## config.mk

```make
export PLATFORM = ihp-sg13g2
export DESIGN_NAME = mips_multicycle_ctrl_flat
export DESIGN_NICKNAME = d
export VERILOG_FILES = /design/src/rtl/mips_multicycle_ctrl_pkg.sv /design/src/rtl/mips_multicycle_ctrl_if.sv /design/src/rtl/mips_alu_decoder.sv /design/src/rtl/mips_multicycle_ctrl.sv /design/src/flat_wrapper.sv
export SDC_FILE = /design/constraint.sdc
export NUM_CORES = 1
export LEC_CHECK = 0
export BUFFER_PORTS_ARGS = -buffer_cell sg13g2_buf_1
export CAP_MARGIN = 20
export CORE_UTILIZATION = 26
export DETAILED_ROUTE_END_ITERATION = 12
export SLEW_MARGIN = 0
export SYNTH_ARGS = -nofsm -noshare
export SYNTH_HDL_FRONTEND = slang
export SYNTH_SLANG_ARGS = --single-unit
```

## constraint.sdc

```tcl
create_clock -name clk -period 1.39 [get_ports clk]
set_clock_uncertainty 0.15 [all_clocks]
set_input_delay 0 -clock clk [delete_from_list [all_inputs] [get_ports clk]]
set_output_delay 0 -clock clk [all_outputs]
set_load 0.05 [all_outputs]
```

## src/rtl/mips_multicycle_ctrl_pkg.sv

```systemverilog
// Shared types and encodings for the multicycle MIPS controller: states, opcodes,
// funct codes, ALU control values and the control-word payload.
package mips_ctrl_pkg;

  localparam int unsigned OP_W      = 6;
  localparam int unsigned FUNCT_W   = 6;
  localparam int unsigned ALUC_W    = 3;
  localparam int unsigned ALUOP_W   = 2;
  localparam int unsigned SEL_W     = 2;
  localparam int unsigned STATE_ENC = 4;

  typedef enum logic [STATE_ENC-1:0] {
    S_FETCH   = 4'd0,
    S_DECODE  = 4'd1,
    S_MEMADR  = 4'd2,
    S_MEMRD   = 4'd3,
    S_MEMWB   = 4'd4,
    S_MEMWR   = 4'd5,
    S_RTYPEEX = 4'd6,
    S_RTYPEWB = 4'd7,
    S_BEQEX   = 4'd8,
    S_ADDIEX  = 4'd9,
    S_ADDIWB  = 4'd10,
    S_JEX     = 4'd11,
    S_BNEEX   = 4'd12
  } state_t;

  typedef enum logic [ALUOP_W-1:0] {
    ALUOP_ADD   = 2'b00,
    ALUOP_SUB   = 2'b01,
    ALUOP_FUNCT = 2'b10,
    ALUOP_RSVD  = 2'b11
  } aluop_t;

  localparam logic [OP_W-1:0] OP_LW    = 6'b100011;
  localparam logic [OP_W-1:0] OP_SW    = 6'b101011;
  localparam logic [OP_W-1:0] OP_RTYPE = 6'b000000;
  localparam logic [OP_W-1:0] OP_BEQ   = 6'b000100;
  localparam logic [OP_W-1:0] OP_BNE   = 6'b000101;
  localparam logic [OP_W-1:0] OP_ADDI  = 6'b001000;
  localparam logic [OP_W-1:0] OP_J     = 6'b000010;

  localparam logic [FUNCT_W-1:0] FN_ADD = 6'b100000;
  localparam logic [FUNCT_W-1:0] FN_SUB = 6'b100010;
  localparam logic [FUNCT_W-1:0] FN_AND = 6'b100100;
  localparam logic [FUNCT_W-1:0] FN_OR  = 6'b100101;
  localparam logic [FUNCT_W-1:0] FN_SLT = 6'b101010;

  localparam logic [ALUC_W-1:0] ALUC_ADD = 3'b010;
  localparam logic [ALUC_W-1:0] ALUC_SUB = 3'b110;
  localparam logic [ALUC_W-1:0] ALUC_AND = 3'b000;
  localparam logic [ALUC_W-1:0] ALUC_OR  = 3'b001;
  localparam logic [ALUC_W-1:0] ALUC_SLT = 3'b111;

  // Moore control word produced per state; irwrite/pcwrite are qualified by memready.
  typedef struct packed {
    logic             iord;
    logic             memwrite;
    logic             irwrite;
    logic             regdst;
    logic             memtoreg;
    logic             regwrite;
    logic             alusrca;
    logic [SEL_W-1:0] alusrcb;
    logic [SEL_W-1:0] pcsrc;
    aluop_t           aluop;
    logic             pcwrite;
    logic             branch;
    logic             branchne;
  } ctrl_t;

endpackage

```

## src/rtl/mips_multicycle_ctrl_if.sv

```systemverilog
// Controller <-> datapath bundle: IR fields and flags in, selects and enables out.
interface mips_multicycle_ctrl_if
  import mips_ctrl_pkg::*;
  #(parameter int unsigned STATE_W = 4)
  ();

  logic [OP_W-1:0]    op;
  logic [FUNCT_W-1:0] funct;
  logic               zero;
  logic               memready;
  logic               iord;
  logic               memwrite;
  logic               irwrite;
  logic               regdst;
  logic               memtoreg;
  logic               regwrite;
  logic               alusrca;
  logic [SEL_W-1:0]   alusrcb;
  logic [SEL_W-1:0]   pcsrc;
  logic [ALUC_W-1:0]  alucontrol;
  logic               pcen;
  logic [STATE_W-1:0] dbg_state;

  modport master (
    input  op, funct, zero, memready,
    output iord, memwrite, irwrite, regdst, memtoreg, regwrite, alusrca,
           alusrcb, pcsrc, alucontrol, pcen, dbg_state
  );

  modport slave (
    output op, funct, zero, memready,
    input  iord, memwrite, irwrite, regdst, memtoreg, regwrite, alusrca,
           alusrcb, pcsrc, alucontrol, pcen, dbg_state
  );

endinterface

```

## src/rtl/mips_alu_decoder.sv

```systemverilog
// Maps aluop and R-type funct to the 3-bit ALU control code.
module mips_alu_decoder
  import mips_ctrl_pkg::*;
(
  input  aluop_t             aluop,
  input  logic [FUNCT_W-1:0] funct,
  output logic [ALUC_W-1:0]  alucontrol
);

  always_comb begin
    alucontrol = ALUC_ADD;
    case (aluop)
      ALUOP_SUB:   alucontrol = ALUC_SUB;
      ALUOP_FUNCT: begin
        case (funct)
          FN_ADD:  alucontrol = ALUC_ADD;
          FN_SUB:  alucontrol = ALUC_SUB;
          FN_AND:  alucontrol = ALUC_AND;
          FN_OR:   alucontrol = ALUC_OR;
          FN_SLT:  alucontrol = ALUC_SLT;
          default: alucontrol = ALUC_ADD;
        endcase
      end
      default:     alucontrol = ALUC_ADD;
    endcase
  end

endmodule

```

## src/rtl/mips_multicycle_ctrl.sv

```systemverilog
// Multicycle MIPS control FSM: sequences fetch/decode/execute/memory/writeback and
// drives every datapath select and enable.
module mips_multicycle_ctrl
  import mips_ctrl_pkg::*;
  #(
    parameter bit          USE_MEMREADY = 1'b1,
    parameter int unsigned STATE_W      = 4
  )
  (
    input  logic                   clk,
    input  logic                   reset,
    mips_multicycle_ctrl_if.master bus
  );

  state_t state;
  state_t state_nxt;
  ctrl_t  ctrl;
  logic   mem_done;

  assign mem_done = USE_MEMREADY ? bus.memready : 1'b1;

  always_ff @(posedge clk or posedge reset) begin
    if (reset) state <= S_FETCH;
    else       state <= state_nxt;
  end

  always_comb begin
    state_nxt = S_FETCH;
    case (state)
      S_FETCH:   state_nxt = mem_done ? S_DECODE : S_FETCH;
      S_DECODE: begin
        case (bus.op)
          OP_LW, OP_SW: state_nxt = S_MEMADR;
          OP_RTYPE:     state_nxt = S_RTYPEEX;
          OP_BEQ:       state_nxt = S_BEQEX;
          OP_BNE:       state_nxt = S_BNEEX;
          OP_ADDI:      state_nxt = S_ADDIEX;
          OP_J:         state_nxt = S_JEX;
          default:      state_nxt = S_FETCH;
        endcase
      end
      S_MEMADR: begin
        if (bus.op == OP_LW)      state_nxt = S_MEMRD;
        else if (bus.op == OP_SW) state_nxt = S_MEMWR;
        else                      state_nxt = S_FETCH;
      end
      S_MEMRD:   state_nxt = mem_done ? S_MEMWB : S_MEMRD;
      S_MEMWR:   state_nxt = mem_done ? S_FETCH : S_MEMWR;
      S_RTYPEEX: state_nxt = S_RTYPEWB;
      S_ADDIEX:  state_nxt = S_ADDIWB;
      default:   state_nxt = S_FETCH;
    endcase
  end

  // Moore decode; encodings 13-15 fall to the all-zero default.
  always_comb begin
    ctrl = '0;
    case (state)
      S_FETCH: begin
        ctrl.alusrcb = 2'b01;
        ctrl.irwrite = mem_done;
        ctrl.pcwrite = mem_done;
      end
      S_DECODE:  ctrl.alusrcb = 2'b11;
      S_MEMADR: begin
        ctrl.alusrca = 1'b1;
        ctrl.alusrcb = 2'b10;
      end
      S_MEMRD:   ctrl.iord = 1'b1;
      S_MEMWB: begin
        ctrl.memtoreg = 1'b1;
        ctrl.regwrite = 1'b1;
      end
      S_MEMWR: begin
        ctrl.iord     = 1'b1;
        ctrl.memwrite = 1'b1;
      end
      S_RTYPEEX: begin
        ctrl.alusrca = 1'b1;
        ctrl.aluop   = ALUOP_FUNCT;
      end
      S_RTYPEWB: begin
        ctrl.regdst   = 1'b1;
        ctrl.regwrite = 1'b1;
      end
      S_BEQEX, S_BNEEX: begin
        ctrl.alusrca  = 1'b1;
        ctrl.aluop    = ALUOP_SUB;
        ctrl.pcsrc    = 2'b01;
        ctrl.branch   = (state == S_BEQEX);
        ctrl.branchne = (state == S_BNEEX);
      end
      S_ADDIEX: begin
        ctrl.alusrca = 1'b1;
        ctrl.alusrcb = 2'b10;
      end
      S_ADDIWB:  ctrl.regwrite = 1'b1;
      S_JEX: begin
        ctrl.pcsrc   = 2'b10;
        ctrl.pcwrite = 1'b1;
      end
      default:   ctrl = '0;
    endcase
  end

  mips_alu_decoder u_alu_decoder (
    .aluop      (ctrl.aluop),
    .funct      (bus.funct),
    .alucontrol (bus.alucontrol)
  );

  // Write enables are masked during reset so an abandoned instruction cannot commit.
  assign bus.iord      = ctrl.iord;
  assign bus.memwrite  = ctrl.memwrite & ~reset;
  assign bus.irwrite   = ctrl.irwrite & ~reset;
  assign bus.regdst    = ctrl.regdst;
  assign bus.memtoreg  = ctrl.memtoreg;
  assign bus.regwrite  = ctrl.regwrite & ~reset;
  assign bus.alusrca   = ctrl.alusrca;
  assign bus.alusrcb   = ctrl.alusrcb;
  assign bus.pcsrc     = ctrl.pcsrc;
  assign bus.pcen      = ~reset & (ctrl.pcwrite | (ctrl.branch & bus.zero) |
                                   (ctrl.branchne & ~bus.zero));
  assign bus.dbg_state = STATE_W'(state);

endmodule

```

## src/flat_wrapper.sv

```systemverilog
// flat-port wrapper written by rule: the top's interface ports become plain ports
module mips_multicycle_ctrl_flat import mips_ctrl_pkg::*;
#(
    parameter bit          USE_MEMREADY = 1'b1,
    parameter int unsigned STATE_W      = 4
  )
  (clk, reset, bus_op, bus_funct, bus_zero, bus_memready, bus_iord, bus_memwrite, bus_irwrite, bus_regdst, bus_memtoreg, bus_regwrite, bus_alusrca, bus_alusrcb, bus_pcsrc, bus_alucontrol, bus_pcen, bus_dbg_state);
  mips_multicycle_ctrl_if #(.STATE_W(STATE_W)) bus_i ();
  input  logic clk;
  input  logic reset;
  input wire logic [$bits(bus_i.op)-1:0] bus_op;
  input wire logic [$bits(bus_i.funct)-1:0] bus_funct;
  input wire logic [$bits(bus_i.zero)-1:0] bus_zero;
  input wire logic [$bits(bus_i.memready)-1:0] bus_memready;
  output wire logic [$bits(bus_i.iord)-1:0] bus_iord;
  output wire logic [$bits(bus_i.memwrite)-1:0] bus_memwrite;
  output wire logic [$bits(bus_i.irwrite)-1:0] bus_irwrite;
  output wire logic [$bits(bus_i.regdst)-1:0] bus_regdst;
  output wire logic [$bits(bus_i.memtoreg)-1:0] bus_memtoreg;
  output wire logic [$bits(bus_i.regwrite)-1:0] bus_regwrite;
  output wire logic [$bits(bus_i.alusrca)-1:0] bus_alusrca;
  output wire logic [$bits(bus_i.alusrcb)-1:0] bus_alusrcb;
  output wire logic [$bits(bus_i.pcsrc)-1:0] bus_pcsrc;
  output wire logic [$bits(bus_i.alucontrol)-1:0] bus_alucontrol;
  output wire logic [$bits(bus_i.pcen)-1:0] bus_pcen;
  output wire logic [$bits(bus_i.dbg_state)-1:0] bus_dbg_state;
  assign bus_i.op = bus_op;
  assign bus_i.funct = bus_funct;
  assign bus_i.zero = bus_zero;
  assign bus_i.memready = bus_memready;
  assign bus_iord = bus_i.iord;
  assign bus_memwrite = bus_i.memwrite;
  assign bus_irwrite = bus_i.irwrite;
  assign bus_regdst = bus_i.regdst;
  assign bus_memtoreg = bus_i.memtoreg;
  assign bus_regwrite = bus_i.regwrite;
  assign bus_alusrca = bus_i.alusrca;
  assign bus_alusrcb = bus_i.alusrcb;
  assign bus_pcsrc = bus_i.pcsrc;
  assign bus_alucontrol = bus_i.alucontrol;
  assign bus_pcen = bus_i.pcen;
  assign bus_dbg_state = bus_i.dbg_state;
  mips_multicycle_ctrl #(.USE_MEMREADY(USE_MEMREADY), .STATE_W(STATE_W)) u_core (.clk(clk), .reset(reset), .bus(bus_i));
endmodule
```

==> impl_metrics.toml, run 1 <==
[outcome]
status = "complete, no violations"

[routing]
drt-vias-per-instance = 5.452
drt_first_iter_violations = 23
ant_nets = 0
wire_per_inst_um = 21.87
first_pass_iters = 4
wl_um = 2755
num_vias = 687
route.detailed.drc = 0

[worst_setup_path]
timing.rr.end = "u_core.bus.dbg_state[1]$_DFF_PP0_"
rr_worst_depth = 5
crit_path_max_fanout = 8
arrival_ns = 1.12
critPathCaptureType = "primary output"
required_ns = 1.24
r2r_start = "u_core.bus.dbg_state[1]$_DFF_PP0_"
cp-startpoint = "u_core.bus.dbg_state[1]$_DFF_PP0_"
critPathKind = "register to primary output"
worstSetupEndpoint = "bus_alusrcb[1]"
rrSetupSlack_ns = 0.23
critPathLaunchType = "register"

[layout]
diodes = 0
drive_gt1_frac = 0.09524
final_cells = 126
layout.nets = 144
layout_common_cells = "42 x buf_1, 9 x nand2b_1, 8 x nor3_1, 7 x inv_1"
area_growth_pct = 26.30
fill_cells = 265
final_common_cell = "buf_1"
largest_reg_flops = 4
final_core_util = 0.3483

[clocking]
clk_pin_slew_worst_paths_ns = 0.03
cts_tree = "done"
postCtsSetupRepairBufs = 0
clk_path_buf_depth = 2
cts-buffers-inserted = 3
h-tree-depth = 1
cts_sinks = 4
root_buffer = "buf_2"
clk_latency_ns = 0.14

[floorplanning]
core_sq_mm = 0.003803
ios = 35
fp-row-count = 16
die_area_sq_mm = 0.009704
start_util = 0.2758
die_w_um = 98.51
die_h_um = 98.51
nWellTaps = 0

[grt]
busiest_layer = "Metal2"
grt_pass1_vias = 718
use_metal2 = 0.1026
groute.usage.overall = 0.04176
grtUsagemetal4 = 0
use_metal3 = 0.06854
grt-ovfl-total = 0
grt_pass1_wl_um = 4492
antenna_found_initial = 0
grt_max_degree = 9

[power_and_ir_drop]
p_leak_nw = 158.6
vdd_drop_max_mv = 6.066
pwr_density_cell_mw_per_mm2 = 659.3
totalPowerFinal_mw = 0.8732

[place]
io_buffer_count = 34
place_ws_ns = 0.2519
place_congestion = 0.5260
dp_hpwl_um = 2413
place_inst = 122

[sta]
min_period_ns = 1.273
hold_viol_final = 0
setup_ws_ns = 0.1170
finalSetupViolations = 0
final_max_slew_viol_count = 0
tightest_slew_ns = 0.2274
relSlewSlack = 0.9093
rsz0062_at_grt = "no"
setup_tns_ns = 0
max_freq_mhz = 785.5
fin_crit_sh = 0.9158
drv_fanout = 0

[logic_synthesis]
synth_seq_area_share = 0.1869
ys_seq_elements = 4
synth.avg_cell_area_sq_um = 12.48
synth_area_sq_mm = 0.001049
synth_nets = 100
yosysWarningCount = 1
ys_types = 28
syn_inst = 84

[worst_hold_path]
hold_class = "input port to register"

[run]
drv_cap = 0
==> cells by family after synthesis <==
group,after synthesis,share of synthesized area
xor gates and xnor gates,4,0.05537
buffers and inverters,12,0.1211
muxes,1,0.01730
and+or+nand+nor,47,0.4481
AOI/OAI and AO/OA,16,0.1712
DFF,4,0.1869
==> critical path, cell delays in order, from the launching register on <==
cell      delay [ns]
dfrbpq_1        0.25
buf_1           0.18
nand2b_1        0.12
o21ai_1         0.11
nor2b_1         0.12
buf_1           0.21
==> cell type report <==
| cell class | instances | area (sq um) | area share |
|---|---|---|---|
| multi-input combinational | 68 | 733.0 | 0.5534 |
| timing repair buffer | 44 | 330.2 | 0.2493 |
| sequential | 4 | 196.0 | 0.1479 |
| inverter | 7 | 38.10 | 0.02877 |
| clock buffer | 3 | 27.22 | 0.02055 |
==> synthesized netlist by cell type <==
cell	count	area, sq um
a22oi_1	3	32.55
dfrbpq_1	4	196.0
nand3b_1	1	12.70
nor4_1	1	10.89
inv_1	7	38.10
buf_8	3	70.76
a21oi_1	2	18.14
o21ai_1	5	45.36
buf_2	2	18.14
or2_1	1	9.072
nor2_1	6	43.55
nor4_2	2	43.55
xor2_1	2	29.03
a221oi_1	4	58.06
nor3_1	8	72.58
nor2_2	1	10.89
nand3_1	5	45.36
nor3_2	2	32.66
xnor2_1	2	29.03
nand2b_1	9	81.65
or3_1	1	12.70
nand2b_2	1	14.52
nand2_1	2	14.52
and2_1	3	27.22
nand4_1	1	10.89
nor2b_1	3	27.22
a21o_1	2	25.40
mux2_1	1	18.14
==> per-layer routing <==
layer / share of wire / routed length [um]
Metal5: 0 / 0
Metal3: 0.45 / 1251
Metal2: 0.54 / 1477
Metal4: 0.0094 / 26
==> where the power goes <==
part	internal, mW	switching (mW)
Sequential	0.201	0.0222
Combinational	0.178	0.400
Clock	0.0421	0.0293
==> worst min path at each step <==
stage	start	end	slack [ns]	cells after the start
after CTS	bus_op[1]	u_core.bus.dbg_state[2]$_DFF_PP0_	0.02	4
after detailed placement	bus_op[3]	u_core.bus.dbg_state[1]$_DFF_PP0_	0.06	2
after floorplan	reset	bus_pcen	-0.08	1
after global routing	bus_op[5]	u_core.bus.dbg_state[1]$_DFF_PP0_	0.05	4
after global placement	bus_op[3]	u_core.bus.dbg_state[1]$_DFF_PP0_	0.07	2
final	bus_op[1]	u_core.bus.dbg_state[2]$_DFF_PP0_	0.02	4
==> stage by stage <==
step	hold WS [ns]	cell area [sq um]
2_1_floorplan	-0.08046	1056
3_3_place_gp	0.06527	1279
3_5_place_dp	0.06402	1279
4_1_cts	0.01623	1323
5_1_grt	0.05299	1325
6_report	0.01745	1325
==> repair_timing <==
item,4_1_cts,5_1_grt
resized for setup,0,1
endpoints found under the setup margin,0,1
endpoints found under the hold margin,2,0
hold buffers,1,0
Power figures use the tool's default switching activity.
==> run 2, diff against run 1 <==
==> constraint.sdc (replaced) <==
create_clock -name clk -period 1.39 [get_ports clk]
set_clock_uncertainty 0.15 [all_clocks]
set_input_delay 0.0695 -clock clk [delete_from_list [all_inputs] [get_ports clk]]
set_output_delay 0.0695 -clock clk [all_outputs]
set_load 0.05 [all_outputs]
==> run 2 against run 1 <==
Utilization up 1.3 points. Cell count down 0.79%. Total power up 3.3%. Sequential cell count unchanged. Cell area up 3.7%. Worst hold slack better by 0.064 ns. Largest power group unchanged.
==> impl_metrics.toml, run 2 (same netlist as run 1, synthesis figures left out) <==
[worst_setup_path]
critPathCaptureType = "primary output"
arrival_ns = 1.05
rrSetupSlack_ns = 0.20
crit_path_max_fanout = 8
critPathKind = "register to primary output"
required_ns = 1.17
critPathLaunchType = "register"

[floorplanning]
ios = 35
die_area_sq_mm = 0.009704
fp-row-count = 16
core_sq_mm = 0.003803
nWellTaps = 0
die_w_um = 98.51
start_util = 0.2758
die_h_um = 98.51

[layout]
final_common_cell = "buf_1"
drive_gt1_frac = 0.1360
largest_reg_flops = 4
diodes = 0
layout_common_cells = "37 x buf_1, 8 x nor3_1, 8 x nand2b_1, 7 x inv_1"
layout.nets = 143
area_growth_pct = 30.97

[sta]
finalSetupViolations = 0
final_max_slew_viol_count = 0
min_period_ns = 1.271
setup_ws_ns = 0.1192
relSlewSlack = 0.9086
drv_fanout = 0
setup_tns_ns = 0
fin_crit_sh = 0.9142
max_freq_mhz = 786.9
hold_viol_final = 0
tightest_slew_ns = 0.2291
rsz0062_at_grt = "no"

[grt]
groute.usage.overall = 0.04320
grt-ovfl-total = 0
grt_pass1_wl_um = 4586
antenna_found_initial = 0
grt_max_degree = 9
grt_pass1_vias = 731

[routing]
first_pass_iters = 6
wire_per_inst_um = 22.50
drt-vias-per-instance = 5.560
drt_first_iter_violations = 49
ant_nets = 0
route.detailed.drc = 0
wl_um = 2813
num_vias = 695

[place]
place_ws_ns = 0.2181
io_buffer_count = 34
place_congestion = 0.5308
dp_hpwl_um = 2404

[power_and_ir_drop]
pwr_density_cell_mw_per_mm2 = 656.4
comb_power_share = 0.668
vdd_drop_max_mv = 4.360
power.share.switching = 0.5170
p_int_mw = 0.4353
power.net_switching_mw = 0.4661
clockPowerShare = 0.086
p_leak_nw = 154.4
p_seq_frac = 0.246

[worst_hold_path]
hold_class = "input port to register"

[clocking]
clk_pin_slew_worst_paths_ns = 0.04
postCtsSetupRepairBufs = 0
cts_sinks = 4
clk_latency_ns = 0.14
root_buffer = "buf_2"
cts-buffers-inserted = 3
cts_tree = "done"
clk_path_buf_depth = 2
h-tree-depth = 1

[run]
drv_cap = 0

[outcome]
status = "complete, no violations"
[run 2: power by group through the flow]
stage / clock network, mW / logic (mW) / registers (mW)
floorplan: 0 / 0.429 / 0.275
global placement: 0 / 0.593 / 0.220
detailed placement: 0 / 0.597 / 0.223
CTS: 0.0785 / 0.601 / 0.221
global route: 0.0863 / 0.655 / 0.226
finish: 0.0776 / 0.602 / 0.222
[run 2: final cells by class]
class / instances / area (sq um)
Sequential cell: 4 / 196.0
Timing Repair Buffer: 43 / 373.8
Fill cell: 269 / 2429
Clock buffer: 3 / 27.22
Multi-Input combinational cell: 68 / 738.5
Inverter: 7 / 38.10
[run 2: metal layers]
layer   track usage  wire length (um)  vias up
Metal3      0.07432              1351       11
Metal4            0                52        0
Metal5            0                 0        -
Metal1            -                 -      379
Metal2       0.1015              1408      305
[run 2: metrics by stage]
| step | power (mW) | instance area (sq um) | hold slack, ns | utilization | std cells |
|---|---|---|---|---|---|
| 6_report | 0.9016 | 1374 | 0.08123 | 0.3612 | 125 |
| 5_1_grt | 0.9666 | 1374 | 0.1164 | 0.3612 | 125 |
| 2_1_floorplan | 0.7033 | 1056 | 0.001456 | - | 84 |
| 3_5_place_dp | 0.8199 | 1321 | 0.1495 | 0.3473 | 121 |
| 4_1_cts | 0.9009 | 1364 | 0.07961 | 0.3588 | 125 |
| 3_3_place_gp | 0.8128 | 1321 | 0.1373 | 0.3473 | 121 |
[run 2: worst paths after layout]
kind | end | cells after the start | from
min in group asynchronous | u_core.bus.dbg_state[2]$_DFF_PP0_ | 2 | reset
min | u_core.bus.dbg_state[2]$_DFF_PP0_ | 4 | bus_op[1]
min reg2reg | u_core.bus.dbg_state[3]$_DFF_PP0_ | 3 | u_core.bus.dbg_state[3]$_DFF_PP0_
max reg2reg | u_core.bus.dbg_state[0]$_DFF_PP0_ | 5 | u_core.bus.dbg_state[2]$_DFF_PP0_
max in group asynchronous | u_core.bus.dbg_state[1]$_DFF_PP0_ | 2 | reset
max | bus_alucontrol[1] | 5 | u_core.bus.dbg_state[1]$_DFF_PP0_
[run 2: timing repair]
action                     CTS  global route
resized for setup            0             3
setup endpoints to repair    0             4
hold endpoints to repair     1             0
hold buffers                 1             0
[run 2: worst max-delay path, cell delays in order (launching register included)]
cell and delay [ns]:
dfrbpq_1 0.25, nand2b_1 0.15, nor2_2 0.11, nand3_1 0.11, nand2b_1 0.10, buf_1 0.19
==> run 3, diff against run 2 <==
--- a/config.mk
+++ b/config.mk
@@ -5,11 +5,14 @@
 export SDC_FILE = /design/constraint.sdc
 export NUM_CORES = 1
 export LEC_CHECK = 0
+export ABC_AREA = 0
 export BUFFER_PORTS_ARGS = -buffer_cell sg13g2_buf_1
 export CAP_MARGIN = 20
-export CORE_UTILIZATION = 26
+export CORE_AREA = 18 18 81 84
 export DETAILED_ROUTE_END_ITERATION = 12
+export DIE_AREA = 0 0 99 102
 export SLEW_MARGIN = 0
 export SYNTH_ARGS = -nofsm -noshare
 export SYNTH_HDL_FRONTEND = slang
+export SYNTH_HIERARCHICAL = 1
 export SYNTH_SLANG_ARGS = --single-unit
==> run 3 against run 2 <==
Cell area increased by 4.4%. Synthesized cell count increased by 9.5%. Worst setup slack got worse by 0.028 ns. Sequential power decreased by 4%. Largest power group unchanged. Highest routed layer unchanged.
==> impl_metrics.toml, run 3 <==
[logic_synthesis]
synth_simple_gate_area_share = 0.4613
synth-compound-area-share = 0.1410
synth_comb_area_leader = "simple AND/OR/NAND/NOR gates"
muxShareOfSynthArea = 0.06222
synth_nets = 108
yosysWarningCount = 5
synth_top_cell_area_share = 0.1639
ys_types = 35
synth_seq_area_share = 0.1639
ys_seq_elements = 4
synth.avg_cell_area_sq_um = 13.00
synth.area.top_cells = "dfrbpq_1 16%, buf_8 5.9%, nand3_1 5.3%"
synth_top_area_cell = "dfrbpq_1"
synth_area_sq_mm = 0.001196
syn_inst = 92
synthXorXnorAreaFrac = 0.03642
synth_common_cells = "7 x nand3_1, 7 x nor2_1, 6 x nor2b_1"
synth_flop_cell = "dfrbpq_1"

[routing]
drt-vias-per-instance = 5.787
wl_metal2_um = 1691
route.detailed.drc = 0
wl_um = 2941
wire_per_inst_um = 23.16
wl_metal4_um = 26
first_pass_iters = 4
num_vias = 735
drt_first_iter_violations = 44
dr_wl_metal3_um = 1223
ant_nets = 0

[clocking]
clk_latency_ns = 0.14
cts-buffers-inserted = 3
root_buffer = "buf_2"
clk_pin_slew_worst_paths_ns = 0.03
cts_hold_buffers = 0
clk_path_buf_depth = 2
h-tree-depth = 1
postCtsSetupRepairBufs = 0
cts_tree = "done"
cts_sinks = 4

[grt]
antenna_found_initial = 0
grt-ovfl-total = 0
groute.usage.overall = 0.04141
grt_pass1_wl_um = 4773
grt_max_degree = 9
grt_pass1_vias = 762

[power_and_ir_drop]
totalPowerFinal_mw = 0.7902
vdd_drop_max_mv = 3.222
p_leak_nw = 164.9
pwr_density_cell_mw_per_mm2 = 551.3

[sta]
hold_viol_final = 0
setup_tns_ns = 0
final_max_slew_viol_count = 0
tightest_slew_ns = 0.2284
drv_fanout = 0
setup_ws_ns = 0.09153
max_freq_mhz = 770.1
rsz0062_at_grt = "no"
hold-worst-slack_ns = 0.07838
min_period_ns = 1.298
fin_crit_sh = 0.9342
relSlewSlack = 0.9089
finalSetupViolations = 0

[layout]
drive_gt1_frac = 0.2283
area_growth_pct = 19.88
layout_common_cells = "33 x buf_1, 7 x buf_2, 7 x nand3_1, 6 x nor2_1, 6 x nor2b_1"
final_core_util = 0.3575
final_cells = 127
largest_reg_flops = 4
regArea_sq_um = 199.6
final_common_cell = "buf_1"
multi_input_comb_area_sq_um = 852.8
layout.nets = 144
final_area_sq_mm = 0.001433
fill_cells = 284
diodes = 0

[worst_setup_path]
critPathCaptureType = "primary output"
max_stage_delay_ns = 0.24
critPathKind = "register to primary output"
crit_path_top_delay_cell = "dfrbpq_1"
path_depth = 4
cp-startpoint = "u_core/bus.dbg_state[2]$_DFF_PP0_"
timing.rr.end = "u_core/bus.dbg_state[1]$_DFF_PP0_"
worstSetupEndpoint = "bus_irwrite"
rrSetupSlack_ns = 0.23
arrival_ns = 1.08
path_common_cell = "buf_1"
crit_path_max_fanout = 8
r2r_start = "u_core/bus.dbg_state[2]$_DFF_PP0_"
rr_worst_depth = 5
required_ns = 1.17
cp_cell_sequence = "buf_1 > or2_2 > nor4_2 > buf_1"
path_buf_inv = 2
path_delay_family = "buffers and inverters"
critPathLaunchType = "register"

[floorplanning]
die_w_um = 99
die_area_sq_mm = 0.01010
start_util = 0.2982
ios = 35
nWellTaps = 0
die_h_um = 102
fp-row-count = 17
core_sq_mm = 0.004010

[place]
io_buffer_count = 34
placed_cell_area_sq_mm = 0.001386
place_ws_ns = 0.1846
dp_hpwl_um = 2559
place_inst = 123
place_congestion = 0.5213

[outcome]
status = "complete, no violations"

[worst_hold_path]
hold_class = "input port to register"

[run]
drv_cap = 0
-- run 3: changes by cell type in the layout (fill, tap and decap cells not counted), sizes merged, moves of 4 or more --
| cell | delta |
|---|---|
| nand2b | -5 |
| inv | -4 |
| nor3 | -5 |
| nor2b | +7 |
-- run 3: worst min-delay path by stage --
stage	start	endpoint	slack (ns)	depth (start not counted)
detailed placement	bus_op[3]	u_core/bus.dbg_state[2]$_DFF_PP0_	0.22	3
floorplan	bus_op[3]	u_core/bus.dbg_state[2]$_DFF_PP0_	0.05	2
global route	bus_op[3]	u_core/bus.dbg_state[2]$_DFF_PP0_	0.08	3
CTS	bus_op[3]	u_core/bus.dbg_state[2]$_DFF_PP0_	0.07	3
finish	bus_op[3]	u_core/bus.dbg_state[2]$_DFF_PP0_	0.08	3
global placement	bus_op[3]	u_core/bus.dbg_state[2]$_DFF_PP0_	0.21	3
-- run 3: power by group --
| group | internal, mW | switching, mW |
|---|---|---|
| Clock | 0.0501 | 0.0293 |
| Combinational | 0.194 | 0.303 |
| Sequential | 0.191 | 0.0236 |
| Total | 0.434 | 0.356 |
-- run 3: what timing repair did --
action	4_1_cts	5_1_grt
gates resized for setup	0	5
endpoints found under the setup margin	0	3
hold endpoints to repair	0	0
-- run 3: kinds of logic (layout without fill, tap and decap cells) --
group / count (synthesis) / count (layout)
xor+xnor: 3 / 3
compound gates: 16 / 16
simple gates: 54 / 54
flops: 4 / 4
buf+inv: 11 / 46
mux: 4 / 4
-- run 3: cell type report --
cell class | count | area share
timing repair buffer | 39 | 0.2304
multi-input combinational | 77 | 0.5949
sequential | 4 | 0.1392
clock buffer | 4 | 0.02405
inverter | 3 | 0.01139
-- run 3: tightest hold or removal path: stages --
cell     delay (ns)
buf_1          0.11
nand3_1        0.06
nand3_1        0.08
-- run 3: metal layers --
layer | part of all wire | up-vias | global-route usage
Metal4 | 0.0088 | 0 | 0
Metal3 | 0.42 | 10 | 0.05909
Metal2 | 0.57 | 333 | 0.1119
Metal5 | 0 | - | 0
Metal1 | - | 392 | -
